The PDK used here is IHP SG13G2 with a modified .lib file: the timing, capacitance and power values were changed, while the .lef, .gds and wire RC files are unchanged. All results below are for the modified .lib, and differ from what the original PDK gives.

**src/rtl/mux4_rr_arbiter.sv**
```systemverilog
// mux4_rr_arbiter
// Round-robin arbiter that shares one 4:1 single-bit mux between four
// requesters. Requester k drives mux input k. The registered s1/s0 outputs
// connect straight to the mux4to1 select pins.
//
// Optional feature macro: GRANT_TIMEOUT_EN
//   defined   -> an owner that has held the mux for HOLD_MAX cycles is
//                preempted when another requester is waiting.
//   undefined -> an owner keeps the mux for as long as it requests it.
//
// state | meaning
// IDLE  | no grant active; s1/s0 keep the last owner's index
// GRANT | requester {s1,s0} owns the mux

module mux4_rr_arbiter #(
  parameter int HOLD_MAX = 8,
  parameter int CW       = 8
) (
  input  logic       clk,
  input  logic       rst,
  input  logic [3:0] req,
  output logic [3:0] gnt,
  output logic       s1,
  output logic       s0,
  output logic       valid,
  output logic [1:0] ptr
);

  typedef enum logic {
    IDLE  = 1'b0,
    GRANT = 1'b1
  } state_t;

  localparam logic [CW-1:0] CNT_MAX = {CW{1'b1}};

  // Reject parameter sets the hold counter cannot represent.
  if (HOLD_MAX < 1 || HOLD_MAX > 255) begin : g_bad_hold_max
    $error("mux4_rr_arbiter: HOLD_MAX must be in 1..255");
  end
  if ((64'd1 << CW) <= 64'(HOLD_MAX)) begin : g_bad_cw
    $error("mux4_rr_arbiter: CW too narrow for HOLD_MAX");
  end

  state_t        state_q, state_d;
  logic [3:0]    gnt_q, gnt_d;
  logic [1:0]    sel_q, sel_d;
  logic          valid_q, valid_d;
  logic [1:0]    ptr_q, ptr_d;
  logic [CW-1:0] cnt_q, cnt_d;

  logic [1:0]    owner;
  logic [3:0]    owner_oh;
  logic [3:0]    others;
  logic [3:0]    search_req;
  logic          win_found;
  logic [1:0]    win;
  logic          preempt;
  logic          owner_holds;
  logic          new_grant;
  logic          drop_grant;

  // First set bit of r searching upward from start, wrapping mod 4.
  // Iterating from the farthest offset down lets the nearest hit win.
  function automatic logic [2:0] rr_pick(input logic [3:0] r, input logic [1:0] start);
    logic [2:0] res;
    logic [1:0] idx;
    res = 3'b000;
    for (int i = 3; i >= 0; i--) begin
      idx = start + 2'(i);
      if (r[idx]) begin
        res = {1'b1, idx};
      end
    end
    return res;
  endfunction

  // The owner index is the registered select value; it is only meaningful in GRANT.
  assign owner    = sel_q;
  assign owner_oh = 4'b0001 << owner;
  assign others   = req & ~owner_oh;

`ifdef GRANT_TIMEOUT_EN
  localparam logic [CW-1:0] HOLD_LAST = CW'(HOLD_MAX - 1);

  // Counter at or past its last allowed value: hand over if anyone else waits.
  // ">=" covers an owner that ran alone past the limit and is later joined.
  assign preempt = (state_q == GRANT) && (cnt_q >= HOLD_LAST) && (|others);
`else
  assign preempt = 1'b0;
`endif

  assign owner_holds = (state_q == GRANT) && (|(req & owner_oh)) && !preempt;

  // In GRANT the owner is excluded: it has either released or is being preempted.
  assign search_req = (state_q == IDLE) ? req : others;
  assign {win_found, win} = rr_pick(search_req, ptr_q);

  assign new_grant  = !owner_holds && win_found;
  assign drop_grant = (state_q == GRANT) && !owner_holds && !win_found;

  // State register.
  always_ff @(posedge clk or posedge rst) begin
    if (rst) begin
      state_q <= IDLE;
    end else begin
      state_q <= state_d;
    end
  end

  // Next-state decision.
  always_comb begin
    state_d = state_q;
    case (state_q)
      IDLE: begin
        if (win_found) begin
          state_d = GRANT;
        end
      end
      GRANT: begin
        if (drop_grant) begin
          state_d = IDLE;
        end
      end
      default: state_d = IDLE;
    endcase
  end

  // Next values of the registered grant, select, pointer and hold counter.
  always_comb begin
    gnt_d = gnt_q;
    sel_d = sel_q;
    ptr_d = ptr_q;
    cnt_d = cnt_q;
    if (new_grant) begin
      gnt_d = 4'b0001 << win;
      sel_d = win;
      ptr_d = win + 2'd1;
      cnt_d = '0;
    end else if (owner_holds) begin
      if (cnt_q != CNT_MAX) begin
        cnt_d = cnt_q + CW'(1);
      end
    end else if (drop_grant) begin
      gnt_d = 4'b0000;
      cnt_d = '0;
    end
  end

  assign valid_d = |gnt_d;

  // Output and bookkeeping registers; selects move only together with gnt.
  always_ff @(posedge clk or posedge rst) begin
    if (rst) begin
      gnt_q   <= 4'b0000;
      sel_q   <= 2'b00;
      valid_q <= 1'b0;
      ptr_q   <= 2'd0;
      cnt_q   <= '0;
    end else begin
      gnt_q   <= gnt_d;
      sel_q   <= sel_d;
      valid_q <= valid_d;
      ptr_q   <= ptr_d;
      cnt_q   <= cnt_d;
    end
  end

  assign gnt   = gnt_q;
  assign s1    = sel_q[1];
  assign s0    = sel_q[0];
  assign valid = valid_q;
  assign ptr   = ptr_q;

`ifndef SYNTHESIS
  // Grant is one-hot or empty, and valid mirrors it.
  a_gnt_onehot0: assert property (@(posedge clk) disable iff (rst) $onehot0(gnt_q));
  a_valid_or:    assert property (@(posedge clk) disable iff (rst) valid_q == (|gnt_q));
  // While granted, the selects always point at the owner.
  a_sel_owner:   assert property (@(posedge clk) disable iff (rst)
                                  valid_q |-> (gnt_q == (4'b0001 << sel_q)));
`endif

endmodule

```
**config.mk**
```make
export PLATFORM = ihp-sg13g2
export DESIGN_NAME = mux4_rr_arbiter
export DESIGN_NICKNAME = d
export VERILOG_FILES = /design/src/rtl/mux4_rr_arbiter.sv
export SDC_FILE = /design/constraint.sdc
export NUM_CORES = 1
export LEC_CHECK = 0
export BUFFER_PORTS_ARGS = -buffer_cell sg13g2_buf_4
export CELL_PAD_IN_SITES_DETAIL_PLACEMENT = 0
export CELL_PAD_IN_SITES_GLOBAL_PLACEMENT = 1
export CORE_AREA = 20 20 83 86
export DETAILED_ROUTE_END_ITERATION = 7
export DIE_AREA = 0 0 103 106
export LIB_FILES = /design/modified/sg13g2_stdcell_typ_1p20V_25C.lib
export PLACE_DENSITY_LB_ADDON = 0.15
export SLEW_MARGIN = 20
export SYNTH_ARGS = -nofsm -noshare
export SYNTH_HDL_FRONTEND = slang
export SYNTH_SLANG_ARGS = --single-unit
```
**constraint.sdc**
```tcl
create_clock -name clk -period 1.4 [get_ports clk]
set_clock_uncertainty 0.05 [all_clocks]
set_input_delay 0.07 -clock clk [delete_from_list [all_inputs] [get_ports clk]]
set_output_delay 0.07 -clock clk [all_outputs]
set_load 0.1 [all_outputs]
```
**ihp-sg13g2_excerpts/config.mk**
```make
# From ihp-sg13g2/config.mk (excerpt)
# A value set with ?= is a default, which the design's own settings replace.
export DONT_USE_CELLS += \
sg13g2_lgcp_1 \
sg13g2_sighold \
sg13g2_slgcp_1 \
sg13g2_dfrbp_2
export CORE_MARGIN ?= 17.5
export PLACE_DENSITY ?= 0.65
export MIN_ROUTING_LAYER    ?= Metal2
export MAX_ROUTING_LAYER    ?= Metal5
```
**ihp-sg13g2_excerpts/tech.lef**
```lef
# From ihp-sg13g2/lef/sg13g2_tech.lef (excerpt)
LAYER Metal2
  TYPE ROUTING ;
  DIRECTION VERTICAL ;
  PITCH 0.48 ;
  WIDTH 0.20 ;
END Metal2
LAYER Metal3
  TYPE ROUTING ;
  DIRECTION HORIZONTAL ;
  PITCH 0.42 ;
  WIDTH 0.20 ;
END Metal3
LAYER Metal4
  TYPE ROUTING ;
  DIRECTION VERTICAL ;
  PITCH 0.48 ;
  WIDTH 0.20 ;
END Metal4
LAYER Metal5
  TYPE ROUTING ;
  DIRECTION HORIZONTAL ;
  PITCH 0.42 ;
  WIDTH 0.20 ;
END Metal5
# From ihp-sg13g2/lef/sg13g2_stdcell.lef (excerpt)
SITE CoreSite
  CLASS CORE ;
  SIZE 0.48 BY 3.78 ;
END CoreSite
```
**ihp-sg13g2_excerpts/setRC.tcl**
```tcl
# From ihp-sg13g2/setRC.tcl (excerpt)
# kohm/um and pF/um, for estimates until the routed wires are extracted.
set_layer_rc -layer Metal2 -resistance 2.53519E-03 -capacitance 1.69121E-04
set_layer_rc -layer Metal3 -resistance 1.54329E-03 -capacitance 1.82832E-04
set_layer_rc -layer Metal4 -resistance 6.31424E-04 -capacitance 1.66454E-04
set_layer_rc -layer Metal5 -resistance 6.84051E-04 -capacitance 8.57431E-05
set_wire_rc -signal -resistance 2.07259E-03 -capacitance 1.73072E-04
set_wire_rc -clock -resistance 2.48603E-03 -capacitance 1.44812E-04
```
**ihp-sg13g2_excerpts/modified/cells.lib**
```liberty
/* modified .lib: these are not the original PDK's values */
/* An excerpt, not the whole library; the values are the modified ones that the flow read. Cells:
   for some kinds of gate, the type with the most total area after synthesis of run 1. Some cells of
   the worst setup path after layout of run 1 are included. Delay tables are given for some arcs of
   that path, cut to the rows and columns near its slews and loads. Of an arc's conditions, only
   those that set its delay on the path are kept. The other tables are samples, cut to their first
   index points. Everything else is left out. */
/* /design/modified/sg13g2_stdcell_typ_1p20V_25C.lib (modified) */
library (sg13g2_stdcell_typ_1p20V_25C) {
  delay_model : table_lookup;
  capacitive_load_unit (1,pf);
  leakage_power_unit : "1pW";
  time_unit : "1ns";
  voltage_unit : "1V";
  nom_voltage : 1.2;
  power_lut_template (POWER_7x7ds1) {
    variable_1 : input_transition_time;
    variable_2 : total_output_net_capacitance;
  }
  lu_table_template (TIMING_DELAY_7x7ds1) {
    variable_1 : input_net_transition;
    variable_2 : total_output_net_capacitance;
  }
  power_lut_template (passive_POWER_7x1ds1) {
    variable_1 : input_transition_time;
  }
  cell (sg13g2_a221oi_1) {
    area : 14.5152;
    pin (Y) {
      direction : "output";
      function : "!((A1*A2)+(B1*B2)+C1)";
      timing () {
        related_pin : "A1";
        timing_sense : negative_unate;
        timing_type : combinational;
        when : "(A2 * B1 * !B2 * !C1)";
        cell_rise (TIMING_DELAY_7x7ds1) {
          index_1 ("0.0186, 0.0966");
          index_2 ("0.001, 0.0234, 0.039");
          values ( \
            "0.0704814, 0.202851, 0.293648", \
            "0.0891904, 0.222948, 0.313971" \
          );
        }
      }
    }
    pin (A1) {
      direction : "input";
      capacitance : 0.00269956;
    }
    pin (A2) {
      direction : "input";
      capacitance : 0.00273225;
    }
    pin (B1) {
      direction : "input";
      capacitance : 0.00266132;
    }
    pin (B2) {
      direction : "input";
      capacitance : 0.00274874;
    }
    pin (C1) {
      direction : "input";
      capacitance : 0.00259887;
    }
  }
  cell (sg13g2_a22oi_1) {
    area : 10.8486;
    cell_leakage_power : 123.59;
    pin (Y) {
      direction : "output";
      function : "!((A1*A2)+(B1*B2))";
    }
    pin (A1) {
      direction : "input";
      capacitance : 0.00282429;
    }
    pin (A2) {
      direction : "input";
      capacitance : 0.00281708;
    }
    pin (B1) {
      direction : "input";
      capacitance : 0.00276446;
    }
    pin (B2) {
      direction : "input";
      capacitance : 0.002744;
    }
  }
  cell (sg13g2_and2_1) {
    area : 9.072;
    cell_leakage_power : 196.782;
    pin (X) {
      direction : "output";
      function : "(A*B)";
      timing () {
        related_pin : "A";
        timing_sense : positive_unate;
        timing_type : combinational;
        cell_rise (TIMING_DELAY_7x7ds1) {
          index_1 ("0.0186, 0.0966, 0.174");
          index_2 ("0.001, 0.0234");
          values ( \
            "0.0550269, 0.112118", \
            "0.0817444, 0.139643", \
            "0.0992771, 0.157862" \
          );
        }
      }
    }
    pin (A) {
      direction : "input";
      capacitance : 0.00312735;
    }
    pin (B) {
      direction : "input";
      capacitance : 0.00311943;
    }
  }
  cell (sg13g2_buf_1) {
    area : 7.2576;
    pin (X) {
      direction : "output";
      function : "A";
      timing () {
        related_pin : "A";
        timing_sense : positive_unate;
        timing_type : combinational;
        cell_rise (TIMING_DELAY_7x7ds1) {
          index_1 ("0.0186, 0.0966, 0.174");
          index_2 ("0.001, 0.0234, 0.039, 0.0648");
          values ( \
            "0.0447308, 0.103784, 0.143002, 0.207737", \
            "0.0746769, 0.134305, 0.173588, 0.238221", \
            "0.0934092, 0.153701, 0.192909, 0.257651" \
          );
        }
      }
    }
    pin (A) {
      direction : "input";
      capacitance : 0.00296504;
    }
  }
  cell (sg13g2_buf_8) {
    area : 23.5872;
    cell_leakage_power : 983.62;
    pin (X) {
      direction : "output";
      function : "A";
    }
    pin (A) {
      direction : "input";
      capacitance : 0.0112212;
    }
  }
  cell (sg13g2_dfrbpq_1) {
    area : 48.9888;
    cell_leakage_power : 546.252;
    pin (Q) {
      direction : "output";
      function : "IQ";
    }
    pin (CLK) {
      direction : "input";
      capacitance : 0.0034344;
      internal_power () {
        rise_power (passive_POWER_7x1ds1) {
          index_1 ("0.0186, 0.0966");
          values ( \
            "0.0149132, 0.0143917" \
          );
        }
      }
    }
    pin (D) {
      direction : "input";
      capacitance : 0.00176033;
    }
    pin (RESET_B) {
      direction : "input";
      capacitance : 0.00630746;
    }
    ff (IQ,IQN) {
      clear : "RESET_B'";
      clocked_on : "CLK";
      next_state : "D";
    }
  }
  cell (sg13g2_dfrbpq_2) {
    area : 50.8032;
    pin (Q) {
      direction : "output";
      function : "IQ";
      timing () {
        related_pin : "CLK";
        timing_sense : non_unate;
        timing_type : rising_edge;
        cell_rise (TIMING_DELAY_7x7ds1) {
          index_1 ("0.0186, 0.0966");
          index_2 ("0.001, 0.0468, 0.078");
          values ( \
            "0.167479, 0.239245, 0.282804", \
            "0.205028, 0.276785, 0.320311" \
          );
        }
      }
    }
    pin (CLK) {
      direction : "input";
      capacitance : 0.00344603;
    }
    pin (D) {
      direction : "input";
      capacitance : 0.00176487;
    }
    pin (RESET_B) {
      direction : "input";
      capacitance : 0.00636209;
    }
    ff (IQ,IQN) {
      clear : "RESET_B'";
      clocked_on : "CLK";
      next_state : "D";
    }
  }
  cell (sg13g2_inv_1) {
    area : 5.4432;
    cell_leakage_power : 100.175;
    pin (Y) {
      direction : "output";
      function : "!(A)";
      timing () {
        related_pin : "A";
        timing_sense : negative_unate;
        timing_type : combinational;
        cell_rise (TIMING_DELAY_7x7ds1) {
          index_1 ("0.0186, 0.0966");
          index_2 ("0.001, 0.0234");
          values ( \
            "0.0127501, 0.0526361", \
            "0.0246967, 0.078975" \
          );
        }
      }
    }
    pin (A) {
      direction : "input";
      capacitance : 0.00295347;
    }
  }
  cell (sg13g2_mux2_1) {
    area : 18.144;
    cell_leakage_power : 335.021;
    pin (X) {
      direction : "output";
      function : "(!S*A0)+(S*A1)";
      timing () {
        related_pin : "S";
        timing_sense : positive_unate;
        timing_type : combinational;
        when : "(!A0 * A1)";
        cell_fall (TIMING_DELAY_7x7ds1) {
          index_1 ("0.0186, 0.0966, 0.174");
          index_2 ("0.001, 0.0234");
          values ( \
            "0.0681855, 0.109685", \
            "0.0873936, 0.129037", \
            "0.101233, 0.143724" \
          );
        }
      }
      timing () {
        related_pin : "S";
        timing_sense : negative_unate;
        timing_type : combinational;
        when : "(A0 * !A1)";
        cell_fall (TIMING_DELAY_7x7ds1) {
          index_1 ("0.0186, 0.0966, 0.174, 0.3294");
          index_2 ("0.001, 0.0234, 0.039");
          values ( \
            "0.0873224, 0.128951, 0.151711", \
            "0.108355, 0.149938, 0.172775", \
            "0.121758, 0.163266, 0.186197", \
            "0.140983, 0.182551, 0.205418" \
          );
        }
      }
      internal_power () {
        related_pin : "S";
        rise_power (POWER_7x7ds1) {
          index_1 ("0.0186, 0.0966, 0.174");
          index_2 ("0.001, 0.0234, 0.039");
          values ( \
            "0.0147044, 0.0153209, 0.0153655", \
            "0.0145564, 0.0151417, 0.0152363", \
            "0.0145059, 0.0149765, 0.0150763" \
          );
        }
      }
    }
    pin (A0) {
      direction : "input";
      capacitance : 0.0035591;
    }
    pin (A1) {
      direction : "input";
      capacitance : 0.0036923;
    }
    pin (S) {
      direction : "input";
      capacitance : 0.0064644;
    }
  }
  cell (sg13g2_nand2b_1) {
    area : 9.072;
    cell_leakage_power : 216.078;
    pin (Y) {
      direction : "output";
      function : "!(!A_N*B)";
      timing () {
        related_pin : "A_N";
        timing_sense : positive_unate;
        timing_type : combinational;
        cell_rise (TIMING_DELAY_7x7ds1) {
          index_1 ("0.0186, 0.0966, 0.174");
          index_2 ("0.001, 0.0234, 0.039");
          values ( \
            "0.0468809, 0.105807, 0.144976", \
            "0.076897, 0.136336, 0.175674", \
            "0.0958275, 0.155811, 0.195086" \
          );
        }
      }
    }
    pin (A_N) {
      direction : "input";
      capacitance : 0.00230945;
    }
    pin (B) {
      direction : "input";
      capacitance : 0.00311613;
    }
  }
  cell (sg13g2_nor2b_1) {
    area : 9.072;
    cell_leakage_power : 121.14;
    pin (Y) {
      direction : "output";
      function : "!(A+!B_N)";
      timing () {
        related_pin : "A";
        timing_sense : negative_unate;
        timing_type : combinational;
        cell_rise (TIMING_DELAY_7x7ds1) {
          index_1 ("0.0186, 0.0966");
          index_2 ("0.001, 0.0234, 0.039");
          values ( \
            "0.0243722, 0.115981, 0.178197", \
            "0.0401953, 0.140318, 0.202614" \
          );
        }
      }
    }
    pin (A) {
      direction : "input";
      capacitance : 0.00283578;
    }
    pin (B_N) {
      direction : "input";
      capacitance : 0.00219795;
    }
  }
  cell (sg13g2_o21ai_1) {
    area : 9.072;
    cell_leakage_power : 167.165;
    pin (Y) {
      direction : "output";
      function : "!((A1+A2)*B1)";
      timing () {
        related_pin : "A2";
        timing_sense : negative_unate;
        timing_type : combinational;
        cell_fall (TIMING_DELAY_7x7ds1) {
          index_1 ("0.0186, 0.0966, 0.174, 0.3294");
          index_2 ("0.001, 0.0234, 0.039");
          values ( \
            "0.0283121, 0.0962446, 0.142459", \
            "0.0450472, 0.121494, 0.168305", \
            "0.0541953, 0.142309, 0.19134", \
            "0.0650173, 0.17583, 0.230764" \
          );
        }
      }
      timing () {
        related_pin : "B1";
        timing_sense : negative_unate;
        timing_type : combinational;
        when : "(!A1 * A2)";
        cell_rise (TIMING_DELAY_7x7ds1) {
          index_1 ("0.0186, 0.0966");
          index_2 ("0.001, 0.0234, 0.039");
          values ( \
            "0.0188721, 0.0747814, 0.112429", \
            "0.0359942, 0.106024, 0.14449" \
          );
        }
        cell_fall (TIMING_DELAY_7x7ds1) {
          index_1 ("0.0966, 0.174, 0.3294");
          index_2 ("0.001, 0.0234, 0.039");
          values ( \
            "0.0369495, 0.118732, 0.165698", \
            "0.0448967, 0.143034, 0.193186", \
            "0.0550645, 0.180508, 0.239238" \
          );
        }
      }
      internal_power () {
        related_pin : "B1";
        rise_power (POWER_7x7ds1) {
          index_1 ("0.0186, 0.0966");
          index_2 ("0.001, 0.0234");
          values ( \
            "0.00321062, 0.00418424", \
            "0.00291987, 0.00373678" \
          );
        }
      }
    }
    pin (A1) {
      direction : "input";
      capacitance : 0.00370871;
    }
    pin (A2) {
      direction : "input";
      capacitance : 0.00367466;
    }
    pin (B1) {
      direction : "input";
      capacitance : 0.00353059;
    }
  }
  cell (sg13g2_or4_2) {
    area : 16.3296;
    cell_leakage_power : 216.008;
    pin (X) {
      direction : "output";
      function : "(A+B+C+D)";
      timing () {
        related_pin : "A";
        timing_sense : positive_unate;
        timing_type : combinational;
        cell_rise (TIMING_DELAY_7x7ds1) {
          index_1 ("0.0186, 0.0966");
          index_2 ("0.001, 0.0468");
          values ( \
            "0.0722749, 0.142603", \
            "0.114482, 0.185043" \
          );
        }
      }
    }
    pin (A) {
      direction : "input";
      capacitance : 0.00285039;
    }
    pin (B) {
      direction : "input";
      capacitance : 0.00276959;
    }
    pin (C) {
      direction : "input";
      capacitance : 0.00273449;
    }
    pin (D) {
      direction : "input";
      capacitance : 0.00263965;
    }
  }
  cell (sg13g2_xnor2_1) {
    area : 14.5152;
    cell_leakage_power : 210.348;
    pin (Y) {
      direction : "output";
      function : "!(A^B)";
      timing () {
        related_pin : "A";
        timing_sense : non_unate;
        timing_type : combinational;
        cell_rise (TIMING_DELAY_7x7ds1) {
          index_1 ("0.0186, 0.0966");
          index_2 ("0.001, 0.0234, 0.039");
          values ( \
            "0.0435169, 0.149132, 0.221078", \
            "0.0655502, 0.174866, 0.247103" \
          );
        }
      }
    }
    pin (A) {
      direction : "input";
      capacitance : 0.00657749;
    }
    pin (B) {
      direction : "input";
      capacitance : 0.00595332;
    }
  }
}
```
(results with the modified .lib)
# The excerpt's cells in the synthesized netlist of run 1

Cells by type:

| cell type                     | count | area of all instances (um2) |
|---|---|---|
| dfrbpq_1                      | 10    | 489.9 |
| mux2_1                        | 4     | 72.6 |
| o21ai_1                       | 8     | 72.6 |
| a22oi_1                       | 6     | 65.1 |
| inv_1                         | 10    | 54.4 |
| nand2b_1                      | 6     | 54.4 |
| nor2b_1                       | 5     | 45.4 |
| a221oi_1                      | 2     | 29.0 |
| buf_8                         | 1     | 23.6 |
| or4_2                         | 1     | 16.3 |
| xnor2_1                       | 1     | 14.5 |
| and2_1                        | 1     | 9.1 |
| types not in the excerpt (13) | 29    | 313.9 |
| total                         | 84    | 1260.8 |

# Slew, load and delay along the final worst setup path of run 1

With extracted wires. A load is pins plus wire; the timer also models wire resistance, so a delay can differ from the table's value at that load.

Path kind: flip-flop to flip-flop
Launch clock arrival: 0.1470 ns

Arcs:

| cell type | arc      | transitions  | input wire delay (ns) | input slew (ns) | fanout | load (pF) | cell delay (ns) |
|---|---|---|---|---|---|---|---|
| dfrbpq_2  | CLK -> Q | rise -> rise | 0.0000                | 0.0587          | 5      | 0.0238    | 0.2224 |
| buf_1     | A -> X   | rise -> rise | 0.0002                | 0.0599          | 8      | 0.0302    | 0.1368 |
| buf_1     | A -> X   | rise -> rise | 0.0003                | 0.1159          | 2      | 0.0106    | 0.1049 |
| mux2_1    | S -> X   | rise -> fall | 0.0000                | 0.0483          | 1      | 0.0047    | 0.1022 |
| o21ai_1   | B1 -> Y  | fall -> rise | 0.0000                | 0.0248          | 2      | 0.0130    | 0.0507 |
| o21ai_1   | A2 -> Y  | rise -> fall | 0.0002                | 0.1153          | 1      | 0.0041    | 0.0581 |
| a221oi_1  | A1 -> Y  | fall -> rise | 0.0000                | 0.0508          | 1      | 0.0068    | 0.1128 |
| o21ai_1   | B1 -> Y  | rise -> fall | 0.0001                | 0.1022          | 6      | 0.0294    | 0.1384 |
| mux2_1    | S -> X   | fall -> fall | 0.0005                | 0.1331          | 1      | 0.0048    | 0.1011 |
| a21o_1    | B1 -> X  | fall -> fall | 0.0001                | 0.0250          | 1      | 0.0037    | 0.0664 |

Data arrival time: 1.2422 ns
Required time: 1.3943 ns
Path slack: 0.1521 ns

(results with the modified .lib)
==> key figures, run 1 <==
Clock tree
  • Clock sink count: 10
  • CTS Hold Bufs: 0
  • Setup Fix Bufs, Post-CTS: 0
  • Clock transition at the registers of the reported paths: 0.06 ns
  • CTS tree: done
  • Clock Latency Late Sink: 0.15 ns
  • CTS root buf: buf_2
  • Clk buf depth: 2
  • H-tree depth: 1
  • Cts repair resizes: 0
  • CTS buffer count: 3

Outcome
  • Status: finished clean

Floorplan
  • Die Y: 106 um
  • Well Taps: 0
  • Starting Density: 0.334
  • I/O pins: 15
  • Std cell rows: 16
  • Die W: 103 um
  • CORE AREA: 0.00377 mm2
  • Die area: 0.0109 mm2

Worst hold path
  • Hold crit path type: in2async

Routing
  • Drt drc: 0
  • Routed WL per cell: 22.8 um
  • Routed vias: 634
  • Detailed Routing Iterations Pass 1: 2
  • Vias/cell: 5.98
  • Routed Antenna Nets: 0
  • Final WL: 2.41 mm
  • 1st-iter DRT viols: 32

Critical path
  • Crit. End Element: flip-flop
  • Crit path max-delay family: compound AO/OA/AOI/OAI gates
  • Crit Path Category: reg2reg
  • Crit path DAT: 1.24 ns
  • Critical path, cell by cell: buf_1 -> buf_1 -> mux2_1 -> o21ai_1 -> o21ai_1 -> a221oi_1 -> o21ai_1 -> mux2_1 -> a21o_1
  • Critical path fanouts, max: 8
  • Slowest CP cell: dfrbpq_2
  • CP dominant cell by count: o21ai_1
  • Required @ worst endpoint: 1.39 ns
  • Slowest stage delay, CP: 0.22 ns
  • Worst Setup Start Kind: flip-flop
  • CP bufs+invs: 2

Power and ir drop
  • Clock network power share: 0.060
  • Combinational cell fraction of total power: 0.611
  • NetSw: 0.000998 W
  • Max rail drop VDD: 13100 uV
  • Power per cell area: 1790 mW/mm2
  • Sw frac: 0.370
  • Pleak: 261 nW
  • Sequential power share: 0.329
  • Pint: 0.00170 W
  • Pwr Total: 0.00270 W

Place
  • Post-place setup slack: 0.170 ns
  • Placed wire-length estimate: 1.97 mm
  • Number of port buffers: 14
  • Final Wtd Congestion: 0.469

Synth
  • Yosys reg bits: 10
  • Netlist cell types: 25
  • Synthesized area per cell: 15.0 um2
  • Mapped Area: 0.00126 mm2
  • Ys flop type: dfrbpq_1
  • Seq/Total Area, Yosys: 0.389
  • Post-Syn Instances: 84
  • Synth Warn #: 1
  • Syn Nets: 90

Timing
  • Max-fanout violation count: 0
  • Final setup TNS: 0 ns
  • Minimum clock period: 1.25 ns
  • Final Hold Viols: 0
  • FMAX: 801 MHz
  • RSZ-0062 raised after global routing: no
  • Least-Margin Pin Slew: 0.245 ns
  • Slew HR: 0.902
  • # setup viols final: 0
  • Final Cycle Share: 0.891
  • Hold WS: 0.0712 ns
  • Slew Limit Fails: 0
  • Final worst setup slack: 0.152 ns

Global route
  • Initial antenna violation count: 0
  • Vias in the first global route: 672
  • Largest net degree at the start of global routing: 9
  • Total Routing Usage GR: 0.0323
  • First-pass GRT wire length: 3.95 mm
  • Grt ovf: 0

Finish
  • Diode count: 0
  • Syn-to-layout area delta: 19.6%
  • Layout cell share with drive strength beyond 1: 0.217
  • Nets@finish: 113

Job
  • Maximum capacitance violations: 0
-- cell families (layout without fill, tap and decap cells) --
group / Yosys count / in the layout / synth area share
buffers and inverters: 12 / 34 / 0.0734
AND/OR/NAND/NOR: 29 / 29 / 0.203
multiplexers: 6 / 6 / 0.104
XOR/XNOR: 2 / 2 / 0.0230
flip-flops: 10 / 10 / 0.389
AO/OA/AOI/OAI: 25 / 25 / 0.208
-- cells in the final DEF (no fill, tap or decap), drive strengths merged --
cell / count
o21ai: 8
a21oi: 5
mux2: 5
and2: 1
mux4: 1
nor4: 1
nand2b: 6
xor2: 1
a221oi: 2
a22oi: 6
buf: 24
nand3: 1
dfrbpq: 10
nor2: 5
or4: 1
nand2: 8
nor2b: 5
nor3: 1
xnor2: 1
a21o: 4
inv: 10
-- per-stage QoR --
step | utilization | std cells | instance area [um2]
after detailed placement | 0.390 | 102 | 1470
after CTS | 0.400 | 106 | 1510
after floorplan | - | 84 | 1260
after global placement | 0.390 | 102 | 1470
final | 0.400 | 106 | 1510
after global routing | 0.400 | 106 | 1510
-- final timing paths --
check                             from  endpoint  slack, ns  cells after the start
worst max register to register  ptr[0]    ptr[1]       0.15                      9
max in group asynchronous          rst   state_q       0.93                      3
worst min-delay path               rst    ptr[0]       0.07                      2
worst max-delay path            ptr[0]    ptr[1]       0.15                      9
worst min register to register  gnt[2]    gnt[2]       0.24                      2
min in group clk                req[0]   state_q       0.19                      4
-- sequential cells by signal (all words and copies together) (netlist names) --
| signal | flops |
|---|---|
| gnt | 4 |
| owner | 2 |
| ptr | 2 |
| state_q | 1 |
| valid | 1 |
-- synthesized netlist by cell type, types with 2 or more instances --
library cell  instances  area share
a22oi_1               6       0.052
dfrbpq_1             10        0.39
nand2b_1              6       0.043
mux2_1                4       0.058
nor2b_1               5       0.036
a21oi_1               5       0.036
o21ai_1               8       0.058
inv_1                10       0.043
nand2_1               7       0.040
a21o_1                4       0.040
nor2_1                4       0.023
a221oi_1              2       0.023
-- power by group through the flow --
stage          registers [W]  clock network (W)  logic [W]
3_3_place_gp        0.000899                  0    0.00167
3_5_place_dp        0.000898                  0    0.00165
5_1_grt             0.000901           0.000179    0.00176
6_report            0.000889           0.000161    0.00165
4_1_cts             0.000889           0.000165    0.00166
2_1_floorplan        0.00123                  0   0.000955
-- worst register-to-register path: cells and delay by family, from the launching register on --
| kind | cells | stage delay, ns |
|---|---|---|
| flip-flops | 1 | 0.22 |
| AO/OA/AOI/OAI | 5 | 0.43 |
| buffers and inverters | 2 | 0.25 |
| multiplexers | 2 | 0.20 |
-- layout make-up --
type                    count  area [um2]
clock buffers               4        34.5
fillers                   257        2270
inverters                  10        54.4
multi-input cells          62         679
flip-flops and latches     10         494
repair buffers             20         247
-- routing by layer --
layer,routed length (um),part of all wire,track usage
Metal2,1320,0.55,0.0786
Metal3,1090,0.45,0.0540
Metal4,4,0.0017,0
Metal5,0,0,0
No activity file was read; power rests on OpenSTA's default activity.
==> run 2, diff against run 1 <==
Settings changed: ABC_AREA from default to 1.
Clock period 1.4 ns to 1.6 ns, I/O delays scaled along.
(results with the modified .lib)
==> run 2 against run 1 <==
Net effect: sequential share of layout area down 2.7 points; clock-buffer cell count is 1 lower; cell count grew 14%; flip-flop and latch count stayed put; non-clock buffer count fell by 5; worst hold slack improved by 0.0090 ns; highest routed layer unchanged.
==> key figures, run 2 <==
Synth
  • Synthesized area per cell: 13.5 um2
  • Most frequent cell after synthesis: nor2_2
  • Ys flop type: dfrbpq_1
  • Synth top cells by count: nor2_2, inv_1, dfrbpq_1, nor2_1, a21oi_2
  • Post-Syn Instances: 103
  • Yosys reg bits: 10
  • Synth Warn #: 1
  • Mapped Area: 0.00139 mm2
  • Synth top area share: 0.352
  • Top cell type by total area after synthesis: dfrbpq_1
  • Seq/Total Area, Yosys: 0.352
  • Synth area leaders: dfrbpq_1, nor2_2, a21oi_2, inv_1, nor2_1
  • Syn Nets: 109
  • Netlist cell types: 19

Timing
  • RSZ-0062 raised after global routing: no
  • Final setup TNS: 0 ns
  • Final Cycle Share: 0.685
  • # setup viols final: 0
  • Max-fanout violation count: 0
  • Slew HR: 0.906
  • Minimum clock period: 1.10 ns
  • Hold WS: 0.0801 ns
  • Slew Limit Fails: 0
  • Final Hold Viols: 0
  • Least-Margin Pin Slew: 0.236 ns
  • Final worst setup slack: 0.504 ns
  • FMAX: 913 MHz

Floorplan
  • Die area: 0.0109 mm2
  • Starting Density: 0.369
  • Std cell rows: 16
  • Die W: 103 um
  • CORE AREA: 0.00377 mm2
  • I/O pins: 15
  • Die Y: 106 um
  • Well Taps: 0

Critical path
  • Crit. End Element: flip-flop
  • Critical path fanouts, max: 8
  • Slowest stage delay, CP: 0.31 ns
  • Critical path, cell by cell: inv_2 -> nor2b_2 -> nor2_2 -> nor2_2 -> a21oi_2 -> inv_2 -> nor3_2 -> a21oi_1 -> inv_2 -> nor2b_2 -> nand2_2
  • Crit path max-delay family: simple AND/OR/NAND/NOR gates
  • CP dominant cell by count: inv_2
  • Crit path DAT: 1.09 ns
  • Required @ worst endpoint: 1.59 ns
  • Worst Setup Start Kind: flip-flop
  • Slowest CP cell: dfrbpq_1
  • Crit Path Category: reg2reg
  • CP bufs+invs: 3

Worst hold path
  • Hold crit path type: in2async

Global route
  • Total Routing Usage GR: 0.0322
  • Initial antenna violation count: 0
  • Largest net degree at the start of global routing: 9
  • Grt ovf: 0
  • Vias in the first global route: 693
  • First-pass GRT wire length: 3.91 mm

Clock tree
  • Setup Fix Bufs, Post-CTS: 0
  • CTS tree: done
  • Clock sink count: 10
  • CTS buffer count: 3
  • Clock Latency Late Sink: 0.15 ns
  • Clk buf depth: 2
  • H-tree depth: 1
  • CTS Hold Bufs: 0
  • Clock transition at the registers of the reported paths: 0.06 ns
  • Cts repair resizes: 0
  • CTS root buf: buf_2

Routing
  • Drt drc: 0
  • 1st-iter DRT viols: 14
  • Routed WL per cell: 19.0 um
  • Detailed Routing Iterations Pass 1: 4
  • Final WL: 2.30 mm
  • Routed vias: 622
  • Vias/cell: 5.14
  • Routed Antenna Nets: 0

Finish
  • Nets@finish: 129
  • Diode count: 0
  • Most frequent cells in the layout: nor2_2, inv_1, buf_4
  • Layout cell share with drive strength beyond 1: 0.504
  • Syn-to-layout area delta: 17.1%
  • Most common cell after layout, fill and taps aside: nor2_2
  • Max reg flops: 4

Place
  • Placed wire-length estimate: 1.96 mm
  • Number of port buffers: 14
  • Final Wtd Congestion: 0.480
  • Post-place setup slack: 0.516 ns

Job
  • Maximum capacitance violations: 0

Outcome
  • Status: finished clean
-- run 2: path summary, 6_finish.rpt --
path | start | to | slack (ns) | depth (start not counted)
worst max-delay path | ptr[0] | valid | 0.50 | 11
worst min-delay path | rst | owner[0] | 0.08 | 2
worst max register to register | ptr[0] | valid | 0.50 | 11
worst min register to register | gnt[0] | gnt[0] | 0.25 | 2
max in group asynchronous | rst | valid | 1.13 | 3
min in group clk | req[2] | state_q | 0.18 | 4
-- run 2: through the flow --
| step | cell area [um2] | util | cells |
|---|---|---|---|
| finish | 1630 | 0.432 | 121 |
| global route | 1630 | 0.432 | 121 |
| CTS | 1630 | 0.432 | 121 |
| detailed placement | 1600 | 0.425 | 118 |
| global placement | 1600 | 0.425 | 118 |
| floorplan | 1390 | - | 103 |
-- run 2: logic make-up (layout without fill, tap and decap cells) --
logic type	count (synthesis)	in the layout	share of synthesized area
simple gates	49	49	0.362
mux	1	1	0.0143
buf+inv	23	41	0.103
compound gates	19	19	0.159
flops	10	10	0.352
xor+xnor	1	1	0.0104
-- run 2: layer usage --
layer | up-vias | wire length [um] | GRT usage | part of all wire
Metal5 | - | 0 | 0 | 0
Metal2 | 252 | 1320 | 0.0805 | 0.57
Metal1 | 368 | - | - | -
Metal4 | 0 | 3 | 0 | 0.0013
Metal3 | 2 | 973 | 0.0523 | 0.42
-- run 2: cell type report --
cell class                 count  area (um2)
clock buffer                   3        27.2
fill                         251        2140
inverter                      23         143
multi-input combinational     70         760
sequential                    10         490
timing repair buffer          15         210
-- run 2: worst reg2reg max path: cells and delay by family, from the launching register on --
kind | cells | stage delay, ns
and+or+nand+nor | 6 | 0.32
DFF | 1 | 0.31
buffers and inverters | 3 | 0.16
AOI/OAI and AO/OA | 2 | 0.16
Power of run 2 is not shown: default switching activity piles up to over one toggle a cycle in this logic, so the estimate is an artifact.
